`config.mk`:
```
export PLATFORM = asap7
export DESIGN_NAME = sfq_alu_pipe
export DESIGN_NICKNAME = d
export VERILOG_FILES = /design/src/rtl/sfq_alu_pipe.sv
export SDC_FILE = /design/constraint.sdc
export NUM_CORES = 1
export LEC_CHECK = 0
export ABC_AREA = 1
export BUFFER_PORTS_ARGS = -buffer_cell BUFx2_ASAP7_75t_R
export CORE_MARGIN = 2
export CORE_UTILIZATION = 30
export CORNER = TC
export DETAILED_ROUTE_END_ITERATION = 12
export GPL_ROUTABILITY_DRIVEN = 1
export SETUP_SLACK_MARGIN = 30.0
export SYNTH_ARGS = -nofsm -noshare
export SYNTH_HDL_FRONTEND = slang
export SYNTH_SLANG_ARGS = --single-unit
```
`constraint.sdc`:
```
# times in ps, capacitances in fF
create_clock -name clk -period 390 [get_ports clk]
set_input_delay 19.5 -clock clk [delete_from_list [all_inputs] [get_ports clk]]
set_output_delay 19.5 -clock clk [all_outputs]
set_load 10 [all_outputs]
```
`src/rtl/sfq_alu_pipe.sv`:
```
// Pipelined WIDTH-bit ALU: AND/XOR/ADD with operand complement, valid-tagged
// STAGES-deep result pipe, overflow flag and a carry register for multi-word arithmetic.
module sfq_alu_pipe #(
  parameter int WIDTH  = 8,
  parameter int STAGES = 4
) (
  input  logic             clk,
  input  logic             rst_n,
  input  logic             in_valid,
  input  logic [WIDTH-1:0] xin,
  input  logic [WIDTH-1:0] yin,
  input  logic             cmpl_x,
  input  logic             cmpl_y,
  input  logic             carry_in,
  input  logic             chain,
  input  logic             op_and,
  input  logic             op_xor,
  input  logic             op_arith,
  output logic             out_valid,
  output logic [WIDTH-1:0] zout,
  output logic             carry_out,
  output logic             overflow
);

  logic [WIDTH-1:0] x_op, y_op, lo_sum, z_next;
  logic [1:0]       msb_sum;
  logic             cin, c_top, co_next, ov_next;
  logic             cy_q;

  logic             v_q  [STAGES];
  logic [WIDTH-1:0] z_q  [STAGES];
  logic             co_q [STAGES];
  logic             ov_q [STAGES];

  // The add is split below the MSB so the carry into the MSB is visible for overflow.
  always_comb begin
    x_op    = xin ^ {WIDTH{cmpl_x}};
    y_op    = yin ^ {WIDTH{cmpl_y}};
    cin     = chain ? cy_q : carry_in;
    lo_sum  = {1'b0, x_op[WIDTH-2:0]} + {1'b0, y_op[WIDTH-2:0]} + WIDTH'(cin);
    msb_sum = 2'(x_op[WIDTH-1]) + 2'(y_op[WIDTH-1]) + 2'(lo_sum[WIDTH-1]);
    c_top   = msb_sum[1];
    z_next  = '0;
    if (op_and)   z_next = z_next | (x_op & y_op);
    if (op_xor)   z_next = z_next | (x_op ^ y_op);
    if (op_arith) z_next = z_next | {msb_sum[0], lo_sum[WIDTH-2:0]};
    co_next = op_arith & c_top;
    ov_next = op_arith & (c_top ^ lo_sum[WIDTH-1]);
  end

  always_ff @(posedge clk or negedge rst_n) begin
    if (!rst_n) begin
      cy_q <= 1'b0;
      for (int unsigned i = 0; i < STAGES; i++) begin
        v_q[i]  <= 1'b0;
        z_q[i]  <= '0;
        co_q[i] <= 1'b0;
        ov_q[i] <= 1'b0;
      end
    end else begin
      if (in_valid && op_arith) cy_q <= c_top;
      // Bubbles enter as all-zero so outputs need no gating at the pipe end.
      v_q[0]  <= in_valid;
      z_q[0]  <= in_valid ? z_next : '0;
      co_q[0] <= in_valid & co_next;
      ov_q[0] <= in_valid & ov_next;
      for (int unsigned i = 1; i < STAGES; i++) begin
        v_q[i]  <= v_q[i-1];
        z_q[i]  <= z_q[i-1];
        co_q[i] <= co_q[i-1];
        ov_q[i] <= ov_q[i-1];
      end
    end
  end

  assign out_valid = v_q[STAGES-1];
  assign zout      = z_q[STAGES-1];
  assign carry_out = co_q[STAGES-1];
  assign overflow  = ov_q[STAGES-1];

endmodule

```
==> qor.csv, run 1 <==
metric,value,unit
status,"finished, final reports clean",
worst hold path type,in2reg,
Hold Path End,co_q[3],
Reg power frac,40.9,%
crit-path max cell delay,67,ps
Layout area overhead,19.9,%
final net count,335,
Final Cell Area,41.2,µm²
total negative slack,0,ps
Placeable Area,112,µm²
cells on worst reg2reg path,12,
multi-input logic area,13.4,µm²
drt pass-1 iters,2,
hold_sp,op_arith,
Worst Max-Slew Pin Slew,184,ps
via count of the first global-routing pass,1745,
Net Sw Power,0.119,mW
"Slew Viols, Final",0,
height of the die,14.7,µm
Top delay family on crit path,compound AO/OA/AOI/OAI gates,
synthesized area per cell,0.154,µm²
"Seq/Total Area, Yosys",49.6,%
YS warnings,1,
Crit Path Class,reg2reg,
Synth cell types,27,
cell count after synthesis,224,
Post-CTS Setup Repair Bufs,0,
Die Area,216,µm²
Tot GR Track Use,2.86,%
RSZ-0062 raised after global routing,false,
drt total wl,454,µm
initial DRC count,45,
ANT cells,0,
# IOs,37,
synthesized flop and latch total,45,
Initial Util,30.7,%
reg2reg start,cy_q,
flop-to-flop setup slack,64,ps
reg2reg end,cy_q,
required time worst endpoint,431,ps
final core occ,36.8,%
CTS Buf Count,5,
largest net degree at the start of global routing,46,
gr ovfl total,0,
maximum fanout along the worst path,3,
Power Density,7970,nW/µm²
Clock Pin Slew Worst Setup and Hold Paths,23,ps
Via density,4.65,
Clock Sinks,45,
Max IR drop VDD,4270,µV
CP Launch Type,flip-flop,
H-tree levels,2,
root buf cell,BUFx4,
Slew headroom,42.4,%
GPL Wtd Cong,0.489,
CTS Buffer Depth,2,
LEAKAGE,22.7,nW
clock skew,2.86,ps
max-cap viol count,0,
die width,14.7,µm
routed len/inst,1.18,µm
cell depth of the worst hold path,3,
final setup fails,0,
fillers,548,
area post-placement,40.0,µm²
Crit-path slowest cell,DFFASRHQNx1,
Tcrit/Tclk final,83.6,%
fmax,3070,MHz
post-synthesis cell area,34.4,µm²
post-route ant nets,0,
Clock Latency Late Sink,55,ps
P_int,0.210,mW
Comb pwr share,37.2,%
Clk pwr share,21.9,%
DRC viols,0,
crit path time final,326,ps
Fin. Hold Viols,0,
number of port buffers,36,
share of cells above drive strength 1,30.7,%
sequential cell area,17.1,µm²
HPWL Detailed,397,µm
critical path endpoint category,flip-flop,
WP buf/inv,2,
CTS tree,done,
Vias,1786,
CP cell instances,NAND2x1 > OA21x2 > FAx1 > INVx1 > OAI21x1 > OAI21x1 > NAND2x2 > NAND2x2 > INVx1 > FAx1 > AND3x1 > AO21x1,
first-pass GRT wire length,808,µm
Critical Path AT,367,ps
Sw Share,36.2,%
Row Count,39,
[final cells by class]
type,instances,share of cell area (%)
well taps,78,5.52
multi-input cells,106,32.5
repair buffers,43,7.60
inverters,60,6.40
tie cells,45,4.77
flip-flops and latches,45,41.4
clock buffers,7,1.84
[stage by stage]
step                setup slack, ps  power (mW)  cells  hold WS, ps
CTS                            58.6       0.332    384         2.54
global placement               58.7       0.258    370         36.7
floorplan                      80.9       0.246    268        -1.66
global route                   49.6       0.343    384         1.25
finish                         64.0       0.329    384         3.63
detailed placement             48.1       0.260    370         36.8
[metal layers]
layer / vias to the layer above / track usage [%] / share of wire, % / wire length (µm)
M7: - / 0 / 0 / 0
M6: 0 / 0 / 0 / 0
M5: 0 / 0.717 / 3.5 / 16
M4: 15 / 1.88 / 11 / 50
M3: 62 / 5.75 / 48 / 220
M2: 953 / 5.65 / 37 / 167
M1: 756 / - / - / -
[cell families (layout without fill, tap and decap cells)]
group,after synthesis,after routing,share of synthesized area (%)
AOI/OAI and AO/OA,36,36,12.2
other,1,45,0.127
xor gates and xnor gates,28,28,13.2
and+or+nand+nor,39,39,11.8
buffers and inverters,72,110,11.3
DFF,45,45,49.6
adders and majority gates,3,3,1.78
[registers in the layout, summed over array words and instances (netlist names)]
register and cells:
carry_out 1, co_q 3, cy_q 1, out_valid 1, ov_q 3, overflow 1
v_q 3, z_q 24, zout 8
[cells in the mapped netlist]
master	number	area (µm²)
OAI22x1	5	0.729
XOR2x2	16	2.57
INVx1	59	2.58
NAND2x1	15	1.31
AND2x2	2	0.175
AO32x1	2	0.233
XNOR2x1	3	0.525
FAx1	3	0.612
NOR2x1	9	0.787
NOR2x2	2	0.292
AOI22x1	2	0.292
AO22x1	1	0.131
TIEHIx1	1	0.0437
OR3x1	1	0.0875
AND2x4	2	0.292
AOI21x1	4	0.467
XNOR2x2	8	1.28
INVx2	1	0.0583
XOR2x1	1	0.175
OA21x2	6	0.612
OAI21x1	11	1.28
BUFx2	10	0.729
NAND2x2	7	1.02
BUFx12f	2	0.525
DFFASRHQNx1	45	17.1
AND3x1	1	0.0875
AO21x1	5	0.437
[worst reg2reg max path, stage delays in order, from the launching register on]
cell         delay (ps)
DFFASRHQNx1          67
NAND2x1              16
OA21x2               25
FAx1                 26
INVx1                20
OAI21x1              14
OAI21x1              27
NAND2x2              16
NAND2x2              16
INVx1                14
FAx1                 22
AND3x1               32
AO21x1               19
[power by group through the flow]
stage	clock [mW]	combinational [mW]	sequential (mW)
final	0.0720	0.122	0.134
after global routing	0.0778	0.129	0.135
after CTS	0.0740	0.124	0.135
after detailed placement	0	0.122	0.138
after global placement	0	0.121	0.137
after floorplan	0	0.108	0.137
[cell usage in the layout (no fill, tap or decap), types with 2 or more instances in the layout]
master / instances
TIEHIx1: 45
OA21x2: 6
BUFx4: 5
AND2x2: 2
AO21x1: 5
AOI21x1: 4
BUFx2: 44
INVx1: 59
XNOR2x2: 8
NOR2x1: 9
AND2x4: 2
NOR2x2: 2
OAI22x1: 5
NAND2x1: 15
XOR2x2: 16
OAI21x1: 11
FAx1: 3
NAND2x2: 7
AO32x1: 2
DFFASRHQNx1: 45
AOI22x1: 2
XNOR2x1: 3
[worst max-delay path by stage]
stage | start | endpoint | cells past startpoint
finish | cy_q | cy_q | 12
floorplan | cy_q | cy_q | 12
detailed placement | cmpl_y | cy_q | 12
global placement | cmpl_y | cy_q | 12
CTS | cy_q | cy_q | 12
global route | cy_q | cy_q | 12
[what timing repair did]
action                    in CTS  in global routing
hold endpoints to repair      10                  0
hold buffers                   7                  0
resized for setup              0                  0
Power figures use the tool's default switching activity.
==> inputs of run 2 (changes only) <==
==> constraint.sdc (replaced) <==
# times in ps, capacitances in fF
create_clock -name clk -period 340 [get_ports clk]
set_input_delay 17 -clock clk [delete_from_list [all_inputs] [get_ports clk]]
set_output_delay 17 -clock clk [all_outputs]
set_load 10 [all_outputs]
==> qor.csv, run 2 (same netlist as run 1, synthesis figures left out) <==
metric,value,unit,change
Max IR drop VDD,3080,µV,-28%
Via density,4.70,,+1.1%
critical path endpoint category,flip-flop,,
largest net degree at the start of global routing,46,,unchanged
Clock Pin Slew Worst Setup and Hold Paths,23,ps,about the same
post-route ant nets,0,,unchanged
required time worst endpoint,382,ps,-49 ps
CTS Buffer Depth,2,,unchanged
initial DRC count,14,,-69%
crit path time final,303,ps,-22.8 ps
worst hold path type,in2reg,,
fmax,3300,MHz,+7.5%
CTS tree,done,,
die width,14.7,µm,unchanged
LEAKAGE,23.4,nW,+3.2%
Clock Sinks,45,,unchanged
number of port buffers,36,,unchanged
final net count,342,,+2.1%
Sw Share,36.2,%,+0.049 points
max reg flops,24,,unchanged
CP cell instances,NAND2x1 > OA21x2 > FAx1 > INVx1 > OAI21x1 > OAI21x1 > NAND2x2 > NAND2x2 > INVx2 > FAx1 > AND3x1 > AO21x1,,
HPWL Detailed,407,µm,+2.6%
H-tree levels,2,,unchanged
first-pass GRT wire length,838,µm,+3.7%
Fin. Hold Viols,0,,unchanged
Clk pwr share,21.8,%,about the same
P_int,0.245,mW,+17%
Crit Path Class,reg2reg,,
Tcrit/Tclk final,89.2,%,+5.6 points
gr ovfl total,0,,unchanged
final setup fails,0,,unchanged
status,"finished, final reports clean",,
drt total wl,478,µm,+5.3%
Reg power frac,40.2,%,-0.7 points
Placeable Area,112,µm²,unchanged
area post-placement,40.1,µm²,+0.44%
total power,0.383,mW,+17%
DP Cell Count,372,,+0.54%
DRC viols,0,,unchanged
WP buf/inv,2,,unchanged
total negative slack,0,ps,unchanged
# IOs,37,,unchanged
Final Cell Area,41.8,µm²,+1.5%
clock skew,3.08,ps,+0.218 ps
root buf cell,BUFx4,,
Slew headroom,41.7,%,-0.62 points
max-cap viol count,0,,unchanged
Clock Latency Late Sink,56,ps,about the same
WL M4,54,µm,+8.0%
via count of the first global-routing pass,1867,,+7.0%
Initial Util,30.7,%,unchanged
WL M3,234,µm,+6.4%
share of cells above drive strength 1,32.6,%,+1.9 points
drt pass-1 iters,2,,unchanged
RSZ-0062 raised after global routing,true,,
Tot GR Track Use,2.93,%,+0.074 points
final hold slack,9.02,ps,+5.39 ps
Top delay family on crit path,compound AO/OA/AOI/OAI gates,,
Top reg by flops,z_q,,
Comb pwr share,38.0,%,+0.8 points
Worst Max-Slew Pin Slew,186,ps,+1.98 ps
Crit-path slowest cell,DFFASRHQNx1,,
routed len/inst,1.22,µm,+3.4%
"commonest non-fill, non-tap cell in the layout",INVx1,,
GPL Wtd Cong,0.499,,+2.0%
crit-path max cell delay,66,ps,about the same
ANT cells,0,,unchanged
Power Density,9160,nW/µm²,+15%
height of the die,14.7,µm,unchanged
Critical Path AT,345,ps,-22 ps
Layout area overhead,21.7,%,
CTS Buf Count,5,,unchanged
"Slew Viols, Final",0,,unchanged
WL M2,168,µm,+0.60%
maximum fanout along the worst path,3,,unchanged
Die Area,216,µm²,unchanged
Net Sw Power,0.139,mW,+17%
Non-Filler Instances,391,,+1.8%
most frequent cells in the layout,"58 x INVx1, 45 x DFFASRHQNx1, 45 x TIEHIx1, 45 x BUFx2, 16 x XOR2x2",,
Vias,1838,,+2.9%
Row Count,39,,unchanged
CP Launch Type,flip-flop,,
[run 2: cell types whose count changed in the layout (fill, tap and decap cells not counted)]
cell	change
BUFx2	+1
BUFx3	+6
INVx1	-1
INVx2	+1
[run 2: cell type report]
| type | instances | area, µm² |
|---|---|---|
| fill | 545 | 70.2 |
| sequential | 45 | 17.1 |
| multi-input combinational | 106 | 13.4 |
| timing repair buffer | 50 | 3.73 |
| inverter | 60 | 2.65 |
| tap | 78 | 2.27 |
| tie | 45 | 1.97 |
| clock buffer | 7 | 0.758 |
[run 2: power by group through the flow]
stage	clock, mW	combinational, mW	sequential [mW]
final	0.0836	0.146	0.154
after global routing	0.0897	0.154	0.156
after CTS	0.0853	0.145	0.154
after detailed placement	0	0.141	0.158
after global placement	0	0.139	0.158
after floorplan	0	0.124	0.157
[run 2: through the flow]
stage	worst slack, ps	utilization [%]
4_1_cts	30.4	37.2
2_1_floorplan	30.9	-
3_3_place_gp	19.3	35.8
6_report	36.8	37.4
3_5_place_dp	14.0	35.8
5_1_grt	22.3	37.4
[run 2: metal layers]
| metal | global-route usage [%] | vias to the layer above | share of wire [%] |
|---|---|---|---|
| M5 | 1.13 | 0 | 4.4 |
| M3 | 5.69 | 59 | 49 |
| M7 | 0 | - | 0 |
| M6 | 0 | 0 | 0 |
| M1 | - | 768 | - |
| M2 | 5.87 | 993 | 35 |
| M4 | 1.73 | 18 | 11 |
[run 2: path summary, 6_finish.rpt]
kind                          start         to  slack, ps  cells after the start
setup / recovery               cy_q       cy_q         37                     12
hold / removal             in_valid    co_q[3]          9                      3
setup reg to reg               cy_q       cy_q         37                     12
hold reg to reg             z_q[21]    z_q[13]         43                      1
max in group asynchronous     rst_n     v_q[2]        294                      2
min in group asynchronous     rst_n  carry_out         11                      2
[run 2: tightest hold or removal path: stages]
cell and delay [ps]:
BUFx2 15, BUFx2 26, AND3x1 21
[run 2: what timing repair did]
item	in CTS	in global routing
hold buffers	8	0
resized for setup	1	0
pin swaps	2	3
setup endpoints to repair	3	2
hold endpoints to repair	51	0
setup buffers	2	2
==> inputs of run 3 (changes only) <==
--- a/config.mk
+++ b/config.mk
@@ -6,11 +6,12 @@
 export NUM_CORES = 1
 export LEC_CHECK = 0
 export ABC_AREA = 1
-export BUFFER_PORTS_ARGS = -buffer_cell BUFx2_ASAP7_75t_R
+export CORE_ASPECT_RATIO = 1.25
 export CORE_MARGIN = 2
 export CORE_UTILIZATION = 30
 export CORNER = TC
 export DETAILED_ROUTE_END_ITERATION = 12
+export DONT_BUFFER_PORTS = 1
 export GPL_ROUTABILITY_DRIVEN = 1
 export SETUP_SLACK_MARGIN = 30.0
 export SYNTH_ARGS = -nofsm -noshare
==> qor.csv, run 3 (same netlist as run 1, synthesis figures left out) <==
metric,value,unit,change
largest net degree at the start of global routing,46,,unchanged
# IOs,37,,unchanged
clock skew,3.25,ps,+0.172 ps
final core occ,36.0,%,-1.4 points
Slew headroom,40.1,%,-1.6 points
crit-path max cell delay,67,ps,about the same
gr ovfl total,0,,unchanged
"commonest non-fill, non-tap cell in the layout",INVx1,,
Initial Util,31.2,%,+0.47 points
drt total wl,455,µm,-4.8%
required time worst endpoint,382,ps,about the same
cell depth of the worst hold path,4,,+1
Die Area,217,µm²,+0.24%
Tcrit/Tclk final,88.7,%,-0.45 points
GR peak layer,M3,,
first-pass GRT wire length,780,µm,-6.9%
Clock Pin Slew Worst Setup and Hold Paths,23,ps,about the same
Crit-path slowest cell,DFFASRHQNx1,,
GPL Wtd Cong,0.511,,+2.5%
fmax,3310,MHz,+0.50%
fillers,537,,-1.5%
M3 Resource Use GR,5.23,%,-0.47 points
H-tree levels,2,,unchanged
die width,13.6,µm,-7.7%
Clock Sinks,45,,unchanged
hold_sp,yin[2],,
drt pass-1 iters,2,,unchanged
Worst Max-Slew Pin Slew,192,ps,+5.20 ps
reg2reg start,cy_q,,
post-route ant nets,0,,unchanged
Top reg by flops,z_q,,
WP buf/inv,2,,unchanged
Max IR drop VDD,3080,µV,-0.11%
worst hold path type,in2reg,,
CTS tree,done,,
CP Launch Type,flip-flop,,
final setup fails,0,,unchanged
"Slew Viols, Final",0,,unchanged
Hold Path End,z_q[26],,
CTS Buffer Depth,2,,unchanged
initial DRC count,43,,+29
Via density,4.78,,+1.7%
Tot GR Track Use,2.77,%,-0.16 points
maximum fanout along the worst path,2,,-1
M2 Usage GRT,4.92,%,-0.95 points
Critical Path AT,344,ps,-2 ps
LEAKAGE,20.9,nW,-11%
Layout area overhead,15.3,%,
crit path time final,302,ps,-1.52 ps
via count of the first global-routing pass,1671,,-10%
critical path endpoint category,flip-flop,,
ANT cells,0,,unchanged
grt M4 use,2.69,%,+0.96 points
cells on worst reg2reg path,12,,unchanged
reg2reg end,cy_q,,
Clock Latency Late Sink,56,ps,about the same
Placeable Area,110,µm²,-1.5%
most frequent cells in the layout,"58 x INVx1, 45 x DFFASRHQNx1, 45 x TIEHIx1, 18 x BUFx2, 16 x XOR2x2",,
status,"finished, final reports clean",,
CP cell instances,NAND2x1 > OA21x2 > FAx1 > INVx1 > OAI21x1 > OAI21x1 > NAND2x2 > NAND2x2 > INVx2 > FAx1 > AND3x1 > AO21x1,,
Crit Path Class,reg2reg,,
Row Count,43,,+10%
max-cap viol count,0,,unchanged
final net count,310,,-9.4%
Top delay family on crit path,compound AO/OA/AOI/OAI gates,,
Vias,1760,,-4.2%
RSZ-0062 raised after global routing,true,,
root buf cell,BUFx4,,
flop-to-flop setup slack,38,ps,+2 ps
height of the die,16.0,µm,+8.6%
Fin. Hold Viols,0,,unchanged
share of cells above drive strength 1,25.2,%,-7.4 points
DRC viols,0,,unchanged
max reg flops,24,,unchanged
routed len/inst,1.24,µm,+1.1%
Power Density,9180,nW/µm²,+0.25%
CTS Buf Count,5,,unchanged
HPWL Detailed,381,µm,-6.5%
total negative slack,0,ps,unchanged
number of port buffers,0,,-100%
[run 3: cell types whose count changed in the layout (fill, tap and decap cells not counted), sizes merged]
cell | before | now
BUF | 57 | 26
[run 3: power breakdown]
part           total, mW  switching (mW)  internal, mW  leakage [nW]
sequential         0.154         0.00655         0.148          7.32
clock             0.0786          0.0433        0.0353         0.801
combinational      0.132          0.0821        0.0494          12.8
[run 3: area by class of cell]
| cell class | count | area, µm² | area share [%] |
|---|---|---|---|
| tie | 45 | 1.97 | 4.96 |
| sequential | 45 | 17.1 | 43.0 |
| clock buffer | 8 | 0.729 | 1.84 |
| tap | 86 | 2.51 | 6.32 |
| multi-input combinational | 106 | 13.4 | 33.8 |
| timing repair buffer | 18 | 1.36 | 3.42 |
| inverter | 60 | 2.65 | 6.69 |
[run 3: worst min-delay path, cell delays in order]
cell	delay [ps]
XNOR2x1	19
NAND2x2	12
AOI21x1	16
OAI22x1	10
[run 3: how the worst max path moves through the flow]
stage	from	end	slack, ps	cells after the start
floorplan	cy_q	cy_q	31	12
global placement	cy_q	cy_q	19	12
detailed placement	cy_q	cy_q	17	12
CTS	cy_q	cy_q	33	12
global route	cy_q	cy_q	23	12
finish	cy_q	cy_q	38	12
[run 3: through the flow]
| step | hold slack (ps) | setup WS, ps | power (mW) | instances | cell area, µm² |
|---|---|---|---|---|---|
| 2_1_floorplan | -4.16 | 30.9 | 0.282 | 268 | 36.3 |
| 3_3_place_gp | -2.98 | 19.0 | 0.278 | 342 | 37.6 |
| 3_5_place_dp | -2.88 | 16.6 | 0.280 | 342 | 37.6 |
| 4_1_cts | 0.307 | 33.3 | 0.368 | 367 | 39.6 |
| 5_1_grt | 3.33 | 23.0 | 0.381 | 368 | 39.7 |
| 6_report | 3.57 | 38.3 | 0.364 | 368 | 39.7 |
[run 3: what timing repair did]
action                     CTS  global route
setup buffers                3             0
pin swaps                    4             3
resized for setup            1             0
hold endpoints to repair    57             1
setup endpoints to repair    2             2
hold buffers                14             1
[run 3: per-layer routing]
metal	routed length [µm]	vias to the layer above	part of all wire (%)
M7	0	-	0
M3	210	83	46
M1	-	706	-
M4	86	11	19
M5	15	0	3.3
M6	0	0	0
M2	143	960	31
